[config.mk]
export PLATFORM = asap7
export DESIGN_NAME = time_display_scan_flat
export DESIGN_NICKNAME = d
export VERILOG_FILES = /design/src/rtl/time_display_scan_if.sv /design/src/rtl/time_display_scan.sv /design/src/flat_wrapper.sv
export SDC_FILE = /design/constraint.sdc
export NUM_CORES = 1
export LEC_CHECK = 0
export ABC_CLOCK_PERIOD_IN_PS = 290
export BUFFER_PORTS_ARGS = -buffer_cell BUFx2_ASAP7_75t_R
export CORE_ASPECT_RATIO = 0.7
export CORE_MARGIN = 2
export CORE_UTILIZATION = 40
export CORNER = BC
export CTS_CLUSTER_SIZE = 24
export DETAILED_ROUTE_END_ITERATION = 16
export GPL_TIMING_DRIVEN = 0
export SLEW_MARGIN = 10
export SYNTH_ARGS = -nofsm -noshare
export SYNTH_HDL_FRONTEND = slang
export SYNTH_SLANG_ARGS = --single-unit
[constraint.sdc]
# times in ps, capacitances in fF
create_clock -name clk -period 290 [get_ports clk]
set_input_delay 14.5 -clock clk [delete_from_list [all_inputs] [get_ports clk]]
set_output_delay 14.5 -clock clk [all_outputs]
set_load 0.5 [all_outputs]
[src/rtl/time_display_scan_if.sv]
`default_nettype none
//==============================================================================
// Module      : time_display_scan_if
// Description : Time-field inputs and multiplexed 7-segment display outputs
//               of time_display_scan, bundled as one interface.
// Revision    : 1.0 - initial release
//==============================================================================
interface time_display_scan_if;
   logic [7:0]  Hours_i;
   logic [7:0]  Minutes_i;
   logic [7:0]  Seconds_i;
   logic [11:0] Milli_i;
   logic        blank_i;
   logic [7:0]  an_o;
   logic [6:0]  seg_o;
   logic        dp_o;
   logic        busy_o;

   // Time source / display consumer side
   modport master (
      output Hours_i, Minutes_i, Seconds_i, Milli_i, blank_i,
      input  an_o, seg_o, dp_o, busy_o
   );

   // Display driver side
   modport slave (
      input  Hours_i, Minutes_i, Seconds_i, Milli_i, blank_i,
      output an_o, seg_o, dp_o, busy_o
   );
endinterface
`default_nettype wire

[src/rtl/time_display_scan.sv]
`default_nettype none
//==============================================================================
// Module      : time_display_scan
// Description : Samples binary HH/MM/SS/ms fields, converts them to BCD with a
//               sequential shift-add-3 engine, and scans the result onto an
//               8-digit multiplexed 7-segment display as HH.MM.SS.mm.
//               Optional macro LEADING_ZERO_BLANK_EN blanks a zero hours-tens
//               digit.
// Revision    : 1.0 - initial release
//==============================================================================
module time_display_scan #(
   parameter int SCAN_DIV    = 100_000,
   parameter int CONV_PERIOD = 1_000_000
) (
   input  logic               clk,
   input  logic               reset,
   time_display_scan_if.slave bus
);

   localparam int c_SCAN_W   = $clog2(SCAN_DIV);
   localparam int c_SAMPLE_W = $clog2(CONV_PERIOD);
   localparam logic [c_SCAN_W-1:0]   c_SCAN_LAST   = c_SCAN_W'(SCAN_DIV - 1);
   localparam logic [c_SAMPLE_W-1:0] c_SAMPLE_LAST = c_SAMPLE_W'(CONV_PERIOD - 1);
   localparam logic [3:0] c_SHIFT_LAST = 4'd11;
   localparam logic [3:0] c_CODE_DASH  = 4'hA;   // display-register code for '-'
   localparam logic [6:0] c_SEG_BLANK  = 7'h7F;
   localparam logic [6:0] c_SEG_DASH   = 7'b0111111;

   typedef enum logic [1:0] {
      ST_IDLE  = 2'd0,
      ST_LOAD  = 2'd1,
      ST_SHIFT = 2'd2,
      ST_DONE  = 2'd3
   } state_t;

   // Add 3 to every BCD nibble that is 5 or more (the pre-shift correction).
   function automatic logic [15:0] f_add3(input logic [15:0] bcd);
      logic [15:0] w_res;
      for (int i = 0; i < 4; i++) begin
         w_res[i*4 +: 4] = (bcd[i*4 +: 4] >= 4'd5) ? bcd[i*4 +: 4] + 4'd3 : bcd[i*4 +: 4];
      end
      return w_res;
   endfunction

   logic [c_SAMPLE_W-1:0] r_sample_cnt;
   logic                  w_sample_tick;
   state_t                r_state;
   state_t                w_state_next;
   logic                  w_busy;
   logic                  w_capture;
   logic                  w_load;
   logic                  w_shift;
   logic                  w_commit;
   logic [3:0]            r_shift_cnt;
   // Field order in the engine: 0 = hours, 1 = minutes, 2 = seconds, 3 = ms
   logic [3:0][11:0]      r_bin;
   logic [3:0][15:0]      r_bcd;
   logic [3:0]            r_oor;
   logic [3:0][11:0]      w_bin_in;
   logic [3:0]            w_oor_in;
   logic [3:0][11:0]      w_bin_step;
   logic [3:0][15:0]      w_bcd_step;
   logic [7:0][3:0]       r_disp;
   logic [7:0][3:0]       w_disp_new;
   logic [c_SCAN_W-1:0]   r_scan_cnt;
   logic                  w_scan_tick;
   logic [2:0]            r_digit_idx;
   logic [3:0]            w_digit;
   logic [6:0]            w_seg_code;
   logic                  w_dp_code;
   logic [7:0]            r_an;
   logic [6:0]            r_seg;
   logic                  r_dp;

   assign w_sample_tick = (r_sample_cnt == c_SAMPLE_LAST);
   assign w_scan_tick   = (r_scan_cnt == c_SCAN_LAST);

   // Free-running sample period counter; terminal count is the sample tick.
   always_ff @(posedge clk) begin
      if (reset)              r_sample_cnt <= '0;
      else if (w_sample_tick) r_sample_cnt <= '0;
      else                    r_sample_cnt <= r_sample_cnt + 1'b1;
   end

   // Conversion FSM state register.
   always_ff @(posedge clk) begin
      if (reset) r_state <= ST_IDLE;
      else       r_state <= w_state_next;
   end

   // Conversion FSM next state and control strobes; busy covers LOAD..DONE.
   always_comb begin
      w_state_next = r_state;
      w_busy       = 1'b1;
      w_capture    = 1'b0;
      w_load       = 1'b0;
      w_shift      = 1'b0;
      w_commit     = 1'b0;
      case (r_state)
         ST_IDLE: begin
            w_busy = 1'b0;
            if (w_sample_tick) begin
               w_capture    = 1'b1;
               w_state_next = ST_LOAD;
            end
         end
         ST_LOAD: begin
            w_load       = 1'b1;
            w_state_next = ST_SHIFT;
         end
         ST_SHIFT: begin
            w_shift = 1'b1;
            if (r_shift_cnt == c_SHIFT_LAST) w_state_next = ST_DONE;
         end
         ST_DONE: begin
            w_commit     = 1'b1;
            w_state_next = ST_IDLE;
         end
         default: begin
            w_busy       = 1'b0;
            w_state_next = ST_IDLE;
         end
      endcase
   end

   // 8-bit fields are zero-extended so all four share one 12-bit engine shape.
   assign w_bin_in[0] = {4'd0, bus.Hours_i};
   assign w_bin_in[1] = {4'd0, bus.Minutes_i};
   assign w_bin_in[2] = {4'd0, bus.Seconds_i};
   assign w_bin_in[3] = bus.Milli_i;
   assign w_oor_in[0] = (bus.Hours_i   > 8'd99);
   assign w_oor_in[1] = (bus.Minutes_i > 8'd99);
   assign w_oor_in[2] = (bus.Seconds_i > 8'd99);
   assign w_oor_in[3] = (bus.Milli_i   > 12'd999);

   // One shift-add-3 step per field: correct nibbles, then shift {bcd,bin} left.
   for (genvar g = 0; g < 4; g++) begin : g_field
      logic [15:0] w_add;
      logic        w_unused_msb;
      assign w_add         = f_add3(r_bcd[g]);
      assign w_bcd_step[g] = {w_add[14:0], r_bin[g][11]};
      assign w_bin_step[g] = {r_bin[g][10:0], 1'b0};
      assign w_unused_msb  = w_add[15];
   end

   // Conversion datapath: capture on the tick, clear BCD in LOAD, shift in SHIFT.
   always_ff @(posedge clk) begin
      if (reset) begin
         r_bin       <= '0;
         r_bcd       <= '0;
         r_oor       <= '0;
         r_shift_cnt <= '0;
      end else begin
         if (w_capture) begin
            r_bin <= w_bin_in;
            r_oor <= w_oor_in;
         end
         if (w_load) begin
            r_bcd       <= '0;
            r_shift_cnt <= '0;
         end
         if (w_shift) begin
            r_bin       <= w_bin_step;
            r_bcd       <= w_bcd_step;
            r_shift_cnt <= r_shift_cnt + 4'd1;
         end
      end
   end

   // Map converted fields onto the eight digit slots, dashing out-of-range fields.
   always_comb begin
      w_disp_new    = '0;
      w_disp_new[7] = r_oor[0] ? c_CODE_DASH : r_bcd[0][7:4];
      w_disp_new[6] = r_oor[0] ? c_CODE_DASH : r_bcd[0][3:0];
      w_disp_new[5] = r_oor[1] ? c_CODE_DASH : r_bcd[1][7:4];
      w_disp_new[4] = r_oor[1] ? c_CODE_DASH : r_bcd[1][3:0];
      w_disp_new[3] = r_oor[2] ? c_CODE_DASH : r_bcd[2][7:4];
      w_disp_new[2] = r_oor[2] ? c_CODE_DASH : r_bcd[2][3:0];
      w_disp_new[1] = r_oor[3] ? c_CODE_DASH : r_bcd[3][11:8];
      w_disp_new[0] = r_oor[3] ? c_CODE_DASH : r_bcd[3][7:4];
   end

   // Hundreds of H/M/S and the ms thousands/ones digits are never displayed.
   logic w_unused_bcd;
   assign w_unused_bcd = ^{r_bcd[0][15:8], r_bcd[1][15:8], r_bcd[2][15:8],
                           r_bcd[3][15:12], r_bcd[3][3:0]};

   // Display register: only a completed conversion is ever written.
   always_ff @(posedge clk) begin
      if (reset)         r_disp <= '0;
      else if (w_commit) r_disp <= w_disp_new;
   end

   // Scan divider and digit index; the index shown at a tick then advances.
   always_ff @(posedge clk) begin
      if (reset) begin
         r_scan_cnt  <= '0;
         r_digit_idx <= 3'd0;
      end else if (w_scan_tick) begin
         r_scan_cnt  <= '0;
         r_digit_idx <= r_digit_idx + 3'd1;
      end else begin
         r_scan_cnt  <= r_scan_cnt + 1'b1;
      end
   end

   // Segment and decimal-point decode for the currently indexed digit.
   always_comb begin
      w_digit = r_disp[r_digit_idx];
      case (w_digit)
         4'd0:        w_seg_code = 7'b1000000;
         4'd1:        w_seg_code = 7'b1111001;
         4'd2:        w_seg_code = 7'b0100100;
         4'd3:        w_seg_code = 7'b0110000;
         4'd4:        w_seg_code = 7'b0011001;
         4'd5:        w_seg_code = 7'b0010010;
         4'd6:        w_seg_code = 7'b0000010;
         4'd7:        w_seg_code = 7'b1111000;
         4'd8:        w_seg_code = 7'b0000000;
         4'd9:        w_seg_code = 7'b0010000;
         c_CODE_DASH: w_seg_code = c_SEG_DASH;
         default:     w_seg_code = c_SEG_BLANK;
      endcase
`ifdef LEADING_ZERO_BLANK_EN
      if ((r_digit_idx == 3'd7) && (w_digit == 4'd0)) w_seg_code = c_SEG_BLANK;
`endif
      w_dp_code = ~((r_digit_idx == 3'd6) || (r_digit_idx == 3'd4) || (r_digit_idx == 3'd2));
   end

   // Registered display drive: blanking wins immediately, otherwise update on a tick.
   always_ff @(posedge clk) begin
      if (reset || bus.blank_i) begin
         r_an  <= 8'hFF;
         r_seg <= c_SEG_BLANK;
         r_dp  <= 1'b1;
      end else if (w_scan_tick) begin
         r_an  <= ~(8'd1 << r_digit_idx);
         r_seg <= w_seg_code;
         r_dp  <= w_dp_code;
      end
   end

   assign bus.an_o   = r_an;
   assign bus.seg_o  = r_seg;
   assign bus.dp_o   = r_dp;
   assign bus.busy_o = w_busy;

endmodule
`default_nettype wire

[src/flat_wrapper.sv]
// flat-port wrapper written by rule: the top's interface ports become plain ports
module time_display_scan_flat 
#(
   parameter int SCAN_DIV    = 100_000,
   parameter int CONV_PERIOD = 1_000_000
)
  (clk, reset, bus_Hours_i, bus_Minutes_i, bus_Seconds_i, bus_Milli_i, bus_blank_i, bus_an_o, bus_seg_o, bus_dp_o, bus_busy_o);
  time_display_scan_if bus_i ();
  input  logic clk;
  input  logic reset;
  input wire logic [$bits(bus_i.Hours_i)-1:0] bus_Hours_i;
  input wire logic [$bits(bus_i.Minutes_i)-1:0] bus_Minutes_i;
  input wire logic [$bits(bus_i.Seconds_i)-1:0] bus_Seconds_i;
  input wire logic [$bits(bus_i.Milli_i)-1:0] bus_Milli_i;
  input wire logic [$bits(bus_i.blank_i)-1:0] bus_blank_i;
  output wire logic [$bits(bus_i.an_o)-1:0] bus_an_o;
  output wire logic [$bits(bus_i.seg_o)-1:0] bus_seg_o;
  output wire logic [$bits(bus_i.dp_o)-1:0] bus_dp_o;
  output wire logic [$bits(bus_i.busy_o)-1:0] bus_busy_o;
  assign bus_i.Hours_i = bus_Hours_i;
  assign bus_i.Minutes_i = bus_Minutes_i;
  assign bus_i.Seconds_i = bus_Seconds_i;
  assign bus_i.Milli_i = bus_Milli_i;
  assign bus_i.blank_i = bus_blank_i;
  assign bus_an_o = bus_i.an_o;
  assign bus_seg_o = bus_i.seg_o;
  assign bus_dp_o = bus_i.dp_o;
  assign bus_busy_o = bus_i.busy_o;
  time_display_scan #(.SCAN_DIV(SCAN_DIV), .CONV_PERIOD(CONV_PERIOD)) u_core (.clk(clk), .reset(reset), .bus(bus_i));
endmodule
[asap7_excerpts/config.mk]
# Excerpt of asap7/config.mk
# A value set with ?= is a default, which the design's own settings replace.
export DONT_USE_CELLS          = *x1p*_ASAP7* *xp*_ASAP7*
export DONT_USE_CELLS          += SDF* ICG*
export IO_PLACER_H             ?= M4
export IO_PLACER_V             ?= M5
export MIN_ROUTING_LAYER       ?= M2
export MIN_CLK_ROUTING_LAYER   ?= M4
export MAX_ROUTING_LAYER       ?= M7
[asap7_excerpts/tech.lef]
# Excerpt of asap7/lef/asap7_tech_1x_201209.lef
LAYER M2
  TYPE ROUTING ;
  DIRECTION HORIZONTAL ;
  WIDTH 0.018 ;
  PITCH 0.045 0.036 ;
END M2
LAYER M3
  TYPE ROUTING ;
  DIRECTION VERTICAL ;
  PITCH 0.036 ;
  WIDTH 0.018 ;
END M3
LAYER M4
  TYPE ROUTING ;
  DIRECTION HORIZONTAL ;
  PITCH 0.048 ;
  WIDTH 0.024 ;
END M4
LAYER M5
  TYPE ROUTING ;
  DIRECTION VERTICAL ;
  PITCH 0.048 ;
  WIDTH 0.024 ;
END M5
LAYER M6
  TYPE ROUTING ;
  DIRECTION HORIZONTAL ;
  PITCH 0.064 ;
  WIDTH 0.032 ;
END M6
LAYER M7
  TYPE ROUTING ;
  DIRECTION VERTICAL ;
  PITCH 0.064 ;
  WIDTH 0.032 ;
  TYPE ROUTING ;
  DIRECTION VERTICAL ;
END M7
# Excerpt of asap7/lef/asap7sc7p5t_28_R_1x_220121a.lef
SITE asap7sc7p5t
  CLASS CORE ;
  SIZE 0.054 BY 0.270 ;
END asap7sc7p5t
[asap7_excerpts/setRC.tcl]
# Excerpt of asap7/setRC.tcl
# kohm/um and fF/um, for estimates until the routed wires are extracted.
set_layer_rc -layer M2 -resistance 4.62311E-02 -capacitance 1.84542E-01
set_layer_rc -layer M3 -resistance 3.63251E-02 -capacitance 1.53955E-01
set_layer_rc -layer M4 -resistance 2.03083E-02 -capacitance 1.89434E-01
set_layer_rc -layer M5 -resistance 1.93005E-02 -capacitance 1.71593E-01
set_layer_rc -layer M6 -resistance 1.18619E-02 -capacitance 1.76146E-01
set_layer_rc -layer M7 -resistance 1.25311E-02 -capacitance 1.47030E-01
set_wire_rc -signal -resistance 3.23151E-02 -capacitance 1.73323E-01
set_wire_rc -clock -resistance 5.13971E-02 -capacitance 1.44549E-01
[asap7_excerpts/cells.lib]
/* Parts of the Liberty data used for synthesis and timing (excerpt, values as in the source). It
   holds, for a selection of cell families, the type with the most total area after synthesis. Some
   cells of the worst setup path after synthesis are included. Some of that path's arcs have their
   delay table, with only the index points near the path's slews and loads. Of an arc's conditions,
   only those that set its delay on the path are kept. The other tables are samples, cut to their
   first index points. All files have the units and conditions of the first. Other cells, attributes
   and tables are omitted. */
/* asap7/lib/NLDM/asap7sc7p5t_AO_RVT_FF_nldm_211120.lib.gz */
library (asap7sc7p5t_AO_RVT_FF_nldm_211120) {
  delay_model : table_lookup;
  capacitive_load_unit (1,ff);
  leakage_power_unit : "1pW";
  time_unit : "1ps";
  voltage_unit : "1V";
  nom_temperature : 0;
  nom_voltage : 0.77;
  operating_conditions (PVT_0P77V_0C) {
    process : 1;
    temperature : 0;
    voltage : 0.77;
  }
  lu_table_template (delay_template_7x7_x1) {
    variable_1 : input_net_transition;
    variable_2 : total_output_net_capacitance;
  }
  cell (AO21x1_ASAP7_75t_R) {
    area : 0.08748;
    leakage_power () {
      value : 82.0151;
    }
    pin (Y) {
      direction : output;
      function : "(A1 * A2) + (B)";
    }
    pin (A1) {
      direction : input;
      capacitance : 0.620008;
    }
    pin (A2) {
      direction : input;
      capacitance : 0.634173;
    }
    pin (B) {
      direction : input;
      capacitance : 0.634463;
    }
  }
  cell (AO32x1_ASAP7_75t_R) {
    area : 0.11664;
    pin (Y) {
      direction : output;
      function : "(A1 * A2 * A3) + (B1 * B2)";
      timing () {
        related_pin : "B2";
        timing_sense : positive_unate;
        timing_type : combinational;
        when : "(A1 * A2 * !A3 * B1)";
        cell_rise (delay_template_7x7_x1) {
          index_1 ("10, 20");
          index_2 ("0.72, 1.44, 2.88");
          values ( \
            "17.5846, 20.3581, 25.0001", \
            "19.3495, 22.13, 26.7757" \
          );
        }
      }
    }
    pin (A1) {
      direction : input;
      capacitance : 0.555933;
    }
    pin (A2) {
      direction : input;
      capacitance : 0.469737;
    }
    pin (A3) {
      direction : input;
      capacitance : 0.517448;
    }
    pin (B1) {
      direction : input;
      capacitance : 0.485909;
    }
    pin (B2) {
      direction : input;
      capacitance : 0.443089;
    }
  }
}
/* asap7/lib/NLDM/asap7sc7p5t_OA_RVT_FF_nldm_211120.lib.gz */
library (asap7sc7p5t_OA_RVT_FF_nldm_211120) {
  lu_table_template (delay_template_7x7_x1) {
    variable_1 : input_net_transition;
    variable_2 : total_output_net_capacitance;
  }
  cell (OA21x2_ASAP7_75t_R) {
    area : 0.10206;
    pin (Y) {
      direction : output;
      function : "(A1 * B) + (A2 * B)";
      timing () {
        related_pin : "A1";
        timing_sense : positive_unate;
        timing_type : combinational;
        cell_rise (delay_template_7x7_x1) {
          index_1 ("5, 10, 20");
          index_2 ("1.44, 2.88, 5.76");
          values ( \
            "15.7801, 18.3333, 22.7067", \
            "17.2546, 19.8084, 24.1784", \
            "20.0816, 22.6091, 26.9702" \
          );
        }
      }
    }
    pin (A1) {
      direction : input;
      capacitance : 0.618357;
    }
    pin (A2) {
      direction : input;
      capacitance : 0.64849;
    }
    pin (B) {
      direction : input;
      capacitance : 0.636321;
    }
  }
}
/* asap7/lib/NLDM/asap7sc7p5t_SIMPLE_RVT_FF_nldm_211120.lib.gz */
library (asap7sc7p5t_SIMPLE_RVT_FF_nldm_250407) {
  lu_table_template (delay_template_7x7) {
    variable_1 : input_net_transition;
    variable_2 : total_output_net_capacitance;
  }
  cell (AND3x1_ASAP7_75t_R) {
    area : 0.08748;
    cell_leakage_power : 64.4823;
    leakage_power () {
      value : 64.4823;
    }
    pin (Y) {
      direction : output;
      function : "(A * B * C)";
    }
    pin (A) {
      direction : input;
      capacitance : 0.653322;
    }
    pin (B) {
      direction : input;
      capacitance : 0.612447;
    }
    pin (C) {
      direction : input;
      capacitance : 0.645417;
    }
  }
  cell (AND5x1_ASAP7_75t_R) {
    area : 0.11664;
    pin (Y) {
      direction : output;
      function : "(A * B * C * D * E)";
      timing () {
        related_pin : "C";
        timing_sense : positive_unate;
        timing_type : combinational;
        cell_rise (delay_template_7x7) {
          index_1 ("10, 20, 40");
          index_2 ("5.76, 11.52");
          values ( \
            "42.8791, 58.7997", \
            "44.4403, 60.3535", \
            "47.2935, 63.2605" \
          );
        }
      }
    }
    pin (A) {
      direction : input;
      capacitance : 0.565781;
    }
    pin (B) {
      direction : input;
      capacitance : 0.521039;
    }
    pin (C) {
      direction : input;
      capacitance : 0.519626;
    }
    pin (D) {
      direction : input;
      capacitance : 0.519304;
    }
    pin (E) {
      direction : input;
      capacitance : 0.560405;
    }
  }
  cell (NAND2x1_ASAP7_75t_R) {
    area : 0.08748;
    cell_leakage_power : 73.0228;
    leakage_power () {
      value : 73.0228;
    }
    pin (Y) {
      direction : output;
      function : "(!A) + (!B)";
    }
    pin (A) {
      direction : input;
      capacitance : 1.07898;
    }
    pin (B) {
      direction : input;
      capacitance : 1.08055;
    }
  }
  cell (NOR2x1_ASAP7_75t_R) {
    area : 0.08748;
    pin (Y) {
      direction : output;
      function : "(!A * !B)";
      timing () {
        related_pin : "B";
        timing_sense : negative_unate;
        timing_type : combinational;
        cell_rise (delay_template_7x7) {
          index_1 ("10, 20");
          index_2 ("0.72, 1.44");
          values ( \
            "7.35075, 9.4301", \
            "9.11875, 11.9025" \
          );
        }
      }
    }
    pin (A) {
      direction : input;
      capacitance : 1.08944;
    }
    pin (B) {
      direction : input;
      capacitance : 1.10419;
    }
  }
  cell (OR5x1_ASAP7_75t_R) {
    area : 0.11664;
    pin (Y) {
      direction : output;
      function : "(A) + (B) + (C) + (D) + (E)";
      timing () {
        related_pin : "A";
        timing_sense : positive_unate;
        timing_type : combinational;
        cell_fall (delay_template_7x7) {
          index_1 ("10, 20, 40");
          index_2 ("0.72, 1.44, 2.88, 5.76");
          values ( \
            "25.8202, 29.002, 34.1527, 42.6577", \
            "28.3299, 31.511, 36.6507, 45.1517", \
            "33.325, 36.5633, 41.723, 50.2192" \
          );
        }
      }
    }
    pin (A) {
      direction : input;
      capacitance : 0.56734;
    }
    pin (B) {
      direction : input;
      capacitance : 0.522478;
    }
    pin (C) {
      direction : input;
      capacitance : 0.520474;
    }
    pin (D) {
      direction : input;
      capacitance : 0.52088;
    }
    pin (E) {
      direction : input;
      capacitance : 0.561649;
    }
  }
}
/* asap7/lib/NLDM/asap7sc7p5t_SEQ_RVT_FF_nldm_220123.lib */
library (asap7sc7p5t_SEQ_RVT_FF_nldm_220123) {
  power_lut_template (passive_power_template_7x1) {
    variable_1 : input_transition_time;
  }
  cell (DFFHQNx1_ASAP7_75t_R) {
    area : 0.2916;
    leakage_power () {
      value : 150.698;
    }
    pin (QN) {
      direction : output;
      function : "IQN";
    }
    pin (CLK) {
      direction : input;
      capacitance : 0.52201;
      internal_power () {
        when : "(!D * !QN)";
        fall_power (passive_power_template_7x1) {
          index_1 ("5, 10");
          values ( \
            "0.729938, 0.724046" \
          );
        }
      }
    }
    pin (D) {
      direction : input;
      capacitance : 0.62135;
    }
    ff (IQN,IQNN) {
      clocked_on : "CLK";
      next_state : "!D";
    }
  }
}
# Word-level counts from Yosys, hierarchy flattened
# Memories as Yosys holds them, arrays and structs flattened. A register that Yosys moved wholly into a read port is not among the register bits.
# Index checks and enable logic that the tools add are counted.
# totals
regBits	203
mem_bits_ro	112
inputBits	39
word_cells	135
n_memories	1
# classes
addsub	20
magnitude_cmp	21
n_eq_ne	11
n_shift	1
muxes	41
n_bitwise	2
n_reduce_logical	10
# memory_table
name	words	word_bits	read_ports	rd_clocked_by_memory_dff	wr	line_no	text
(name not given)	16	7	1	1	0	time_display_scan.sv:210	case (w_digit)
# op_table
cell	count
64-bit two-way mux	2
48-bit two-way mux	2
4-bit two-way mux	23
4-bit by 3-bit greater-or-equal comparator with 1-bit output, second input constant	16
4-bit by 2-bit adder with 4-bit output, second input constant	12
8-bit by 7-bit > comparator with 1-bit output, second input constant	3
20-bit by 1-bit adder with 20-bit output, second input constant	1
20-bit equality test, second input constant	1
17-bit by 1-bit adder with 17-bit output, second input constant	1
17-bit equality test, second input constant	1
3-bit by 2-bit adder with 3-bit output, second input constant	4
4-bit binary-select mux with 3-bit select	1
12-bit by 10-bit > comparator with 1-bit output, second input constant	1
3-bit two-way mux	4
8-bit NOT	1
2-bit one-hot mux with 4 select lines	1
1-bit by 3-bit << shifter with 8-bit output, first input constant	1
3-bit equality test, second input constant	2
1-bit two-way mux	6
2-bit OR reduction	3
4-bit by 1-bit adder with 4-bit output, second input constant	1
2-bit equality test, second input constant	2
4-bit equality test, second input constant	1
3-bit by 4-bit less-than comparator with 1-bit output, second input constant	1
10 further kinds	15

# Depth between registers and ports, before layout
# logic_depth
ltp_word	5
ltp_mapped	9
mapped_depth_nobuf	7

# Worst setup path after synthesis
# No wires, ideal clock.
# synth_path
kind	flip-flop to flip-flop
start	register u_core.r_sample_cnt[0]
end	register u_core.r_bin[43] (netlist bit)
arrival_ps	249.5
t_required_ps	274.9
path_slack_ps	25.4
stages_incl_launch_ff	10
path_cell_list	DFFHQNx1 OR5x1 OR2x2 NOR2x1 AND5x1 AND3x1 BUFx2 BUFx3 AO32x1 OA21x2
# synth_via
elab_chain_len	4
# synth_rtl
element	line_no	text
start: declaration	time_display_scan.sv:45	logic [c_SAMPLE_W-1:0] r_sample_cnt;
start signal: assignment	time_display_scan.sv:82	else r_sample_cnt <= r_sample_cnt + 1'b1;
20-bit equality test	time_display_scan.sv:75	assign w_sample_tick = (r_sample_cnt == c_SAMPLE_LAST);
1-bit two-way mux	time_display_scan.sv:102	if (w_sample_tick) begin
1-bit two-way mux	time_display_scan.sv:99	case (r_state)
2-bit nonzero test (no source line)	n/a	
end signal: assignment	time_display_scan.sv:155	r_bin <= w_bin_in;
end signal: assignment	time_display_scan.sv:163	r_bin <= w_bin_step;
end: declaration	time_display_scan.sv:56	logic [3:0][11:0] r_bin;
# Every way passes these cells.
# A chain may end at the register's enable or synchronous reset.

# Worst setup path in the final report
# layout_path
start	register u_core.r_sample_cnt[3]
end	register u_core.r_bin[46] (netlist bit)
# Same word-level chain as after synthesis.

# The excerpt's cells in the synthesized netlist
# synth_cell_usage
cell_type	count	total_area_um2
DFFHQNx1	182	53.071
AND3x1	97	8.486
NAND2x1	78	6.823
AO21x1	76	6.648
OA21x2	62	6.328
AO32x1	42	4.899
NOR2x1	24	2.100
AND5x1	5	0.583
OR5x1	4	0.467
types not in the excerpt (25)	497	45.183
total	1067	134.588

# Slew, load and delay along the worst setup path after synthesis
# No wires, ideal clock.
# synth_launch
kind	flip-flop to flip-flop
launch_clk_at_ps	0.0
# synth_arcs
cell_type	pins	edge_in_out	input_transition_ps	fanout	load_fF	arc_delay_ps
DFFHQNx1	CLK->QN	rise->fall	0.0	5	3.99	43.5
OR5x1	A->Y	fall->fall	30.0	4	2.77	38.8
OR2x2	B->Y	fall->fall	22.2	6	5.12	26.9
NOR2x1	B->Y	fall->rise	17.1	1	0.52	7.9
AND5x1	C->Y	rise->rise	10.1	3	3.08	35.5
AND3x1	C->Y	rise->rise	26.1	3	1.73	23.1
BUFx2	A->Y	rise->rise	15.2	10	4.82	20.9
BUFx3	A->Y	rise->rise	17.4	10	5.57	19.5
AO32x1	B2->Y	rise->rise	14.5	1	0.61	17.9
OA21x2	A1->Y	rise->rise	9.4	1	0.62	15.6
# synth_path_end
arrival_ps	249.5
t_required_ps	274.9
path_slack_ps	25.4

==> impl_metrics.py <==
metrics = {
    "layout": {
        "seq_area_um2": 53.1,
        "mostFrequentLayoutCell": "BUFx2",
        "antenna_cells": 0,
        "multi_input_area_um2": 70.8,
        "layout-drive-gt1-share_pct": 36.7,
        "fin_cells": 1350,
        "nNetsFinal": 1264,
        "final_cell_mix": "BUFx2, DFFHQNx1, INVx1",
        "fill_cells": 1664,
        "area_delta_synth_final_pct": 16.1,
    },
    "placed_design": {
        "hpwl_um": 2230,
        "placed_cells": 1234,
        "place.gp.congestion": 0.565,
        "portBuffers": 55,
    },
    "timing": {
        "fin_crit_ps": 282,
        "slew_viol_final": 0,
        "skew_ps": 7.55,
        "finalSetupTns_ps": 0,
        "rsz0062_at_grt": "no",
        "fmax_ghz": 3.55,
        "relSlewSlack_pct": 80.0,
        "finalHoldViolations": 0,
        "worstMarginPinSlew_ps": 63.9,
        "period_share_pct": 97.2,
        "setup_viol": 0,
    },
    "synth": {
        "synth_area_leaders": "DFFHQNx1, AND3x1, NAND2x1",
        "async_reset_ff_share_pct": 0,
        "seq_area_frac_synth_pct": 39.4,
        "synthCells": 1067,
        "syn-cell-area_um2": 135,
        "syn_area_per_cell_um2": 0.126,
        "synth_area_leader_cell": "DFFHQNx1",
        "yosys_warnings": 1,
        "syn_nets": 1106,
        "synth_top_area_share_pct": 39.4,
        "yosys.cell_types.count": 34,
        "synth_flop_cell": "DFFHQNx1",
        "ys_seq_elements": 182,
    },
    "drt": {
        "post_drt_via_cell_ratio": 7.60,
        "wl_m4_um": 248,
        "route.detailed.drc": 0,
        "final_antenna_net_count": 0,
        "wl_m3_um": 1370,
        "vias": 10261,
        "dr.pass1.iters": 4,
        "drtIter0Drc": 260,
        "drt-m2-wl_um": 1470,
        "wl_per_cell_um": 2.35,
        "wl_um": 3170,
    },
    "clocking": {
        "cts_num_sinks": 182,
        "cts_max_level": 4,
        "numCtsBuffers": 17,
        "path_clk_slew_ps": 11,
        "cts-root-buf": "BUFx8",
        "cts_tree": "done",
        "cts_buffer_depth": 2,
        "ctsResizeCount": 0,
        "clk-insertion-delay-late_ps": 62,
    },
    "critical_path": {
        "endpoint_kind": "flip-flop",
        "worstSetupStartpointType": "flip-flop",
        "r2r_slack_ps": 8,
        "cp_data_required_time_ps": 340,
        "r2r-start": "u_core.r_sample_cnt[3]",
        "arrival_ps": 332,
        "crit_fanout": 10,
        "ff2ff_path_depth": 9,
        "r2r-end": "u_core.r_bin[46]",
        "critical_path_class": "reg2reg",
    },
    "power": {
        "p_leak_nw": 107,
        "peakVddDrop_v": 0.00708,
        "p_per_area_nw_per_um2": 14100,
        "p_total_mw": 2.20,
    },
    "grt": {
        "grt_max_degree": 18,
        "grt_pass1_wl_um": 4860,
        "grt_usage_pct": 7.56,
        "grt_pass1_vias": 9169,
        "overflow": 0,
    },
    "floorplan": {
        "die_h_um": 19.3,
        "num_rows": 56,
        "start_util_pct": 40.7,
        "core_area_um2": 331,
        "die_area_um2": 502,
        "die_x_um": 25.9,
        "ios": 56,
    },
    "min_path": {
        "hold_depth": 4,
        "hp-start": "bus_Seconds_i[7]",
        "min_to": "u_core.r_oor[2]",
        "hp-class": "in2reg",
    },
    "outcome": {
        "status": "finished, final reports clean",
    },
    "flow_run": {
        "drv_cap": 0,
    },
}
## metal layers
metal | global-route usage (%) | up-vias | part of all wire [%]
M1 | - | 4049 | -
M2 | 20.1 | 5621 | 46
M3 | 13.1 | 533 | 43
M4 | 2.17 | 58 | 7.8
M5 | 1.57 | 0 | 2.5
M6 | 0 | 0 | 0
M7 | 0 | - | 0
## Yosys cell counts, types with 3 or more instances
cell type  number
OA22x2          7
AO32x1         42
XNOR2x2         9
DFFHQNx1      182
OR3x1          59
AND4x1         14
NOR2x1         24
XOR2x2          6
OA211x2        26
AOI211x1       18
AO22x1         10
OR5x1           4
NAND2x1        78
AOI21x1        19
OAI22x1        18
OR4x1          11
AO21x1         76
AND5x1          5
OAI21x1        17
OR2x2          21
AO221x1         3
AND3x1         97
AND2x2         65
INVx1         103
BUFx2          83
OA21x2         62
## stage by stage
stage	cell area [µm²]	setup WS, ps	hold WS (ps)	utilization, %
2_1_floorplan	135	25.4	25.6	-
3_3_place_gp	142	1.86	36.9	42.9
3_5_place_dp	142	2.28	37.2	42.9
4_1_cts	156	0.626	0.517	47.2
5_1_grt	156	0.571	0.749	47.3
6_report	156	8.16	3.00	47.3
## worst max-delay path by stage
| stage | slack (ps) | to | start | cells after the start |
|---|---|---|---|---|
| after global routing | 0.6 | u_core.r_bin[46] | u_core.r_sample_cnt[3] | 9 |
| final | 8 | u_core.r_bin[46] | u_core.r_sample_cnt[3] | 9 |
| after floorplan | 25 | u_core.r_bin[43] | u_core.r_sample_cnt[0] | 9 |
| after CTS | 0.6 | u_core.r_bin[43] | u_core.r_sample_cnt[1] | 9 |
| after global placement | 2 | u_core.r_bin[46] | u_core.r_sample_cnt[0] | 9 |
| after detailed placement | 2 | u_core.r_bin[45] | u_core.r_sample_cnt[0] | 9 |
## critical path, stage by stage (launching register included)
cell and delay (ps):
DFFHQNx1 42, OR5x1 42, OR2x2 28, NOR2x1 8, AND5x1 38, AND3x1 26
BUFx2 25, BUFx3 23, AO32x1 20, OA21x2 17
## flip-flops by register name, indices dropped and copies added, names as in the netlist
signal / flops
u_core.r_bin: 48
u_core.r_digit_idx: 3
u_core.r_scan_cnt: 17
u_core.bus.an_o: 8
u_core.r_disp: 32
u_core.r_bcd: 36
u_core.bus.seg_o: 7
u_core.r_shift_cnt: 4
u_core.r_state: 2
u_core.r_oor: 4
u_core.r_sample_cnt: 20
u_core.bus.dp_o: 1
## repair_timing
item / 4_1_cts / 5_1_grt
gates cloned: 0 / 0
setup buffers: 1 / 3
endpoints found under the setup margin: 3 / 7
pin swaps: 0 / 1
hold endpoints to repair: 56 / 0
hold buffers: 80 / 0
## area by class of cell
class                      count  share of cell area, %
multi-input combinational    697                   45.3
clock buffer                  21                   4.38
timing repair buffer         139                   6.52
sequential                   182                   34.0
inverter                     103                   2.88
tap                          112                   2.09
buffer                        85                   4.00
clock inverter                11                  0.886
## where the power goes
group / leakage (nW) / switching [mW] / internal (mW)
registers: 29.4 / 0.00293 / 0.950
clock network: 7.93 / 0.460 / 0.718
logic: 69.7 / 0.0344 / 0.0387
## logic make-up after synthesis
logic type,after synthesis,share of synthesized area (%)
AND/OR/NAND/NOR,380,25.3
flip-flops,182,39.4
buffers and inverters,188,7.99
XOR/XNOR,16,1.92
AO/OA/AOI/OAI,301,25.4
No activity file was read; power rests on OpenSTA's default activity.
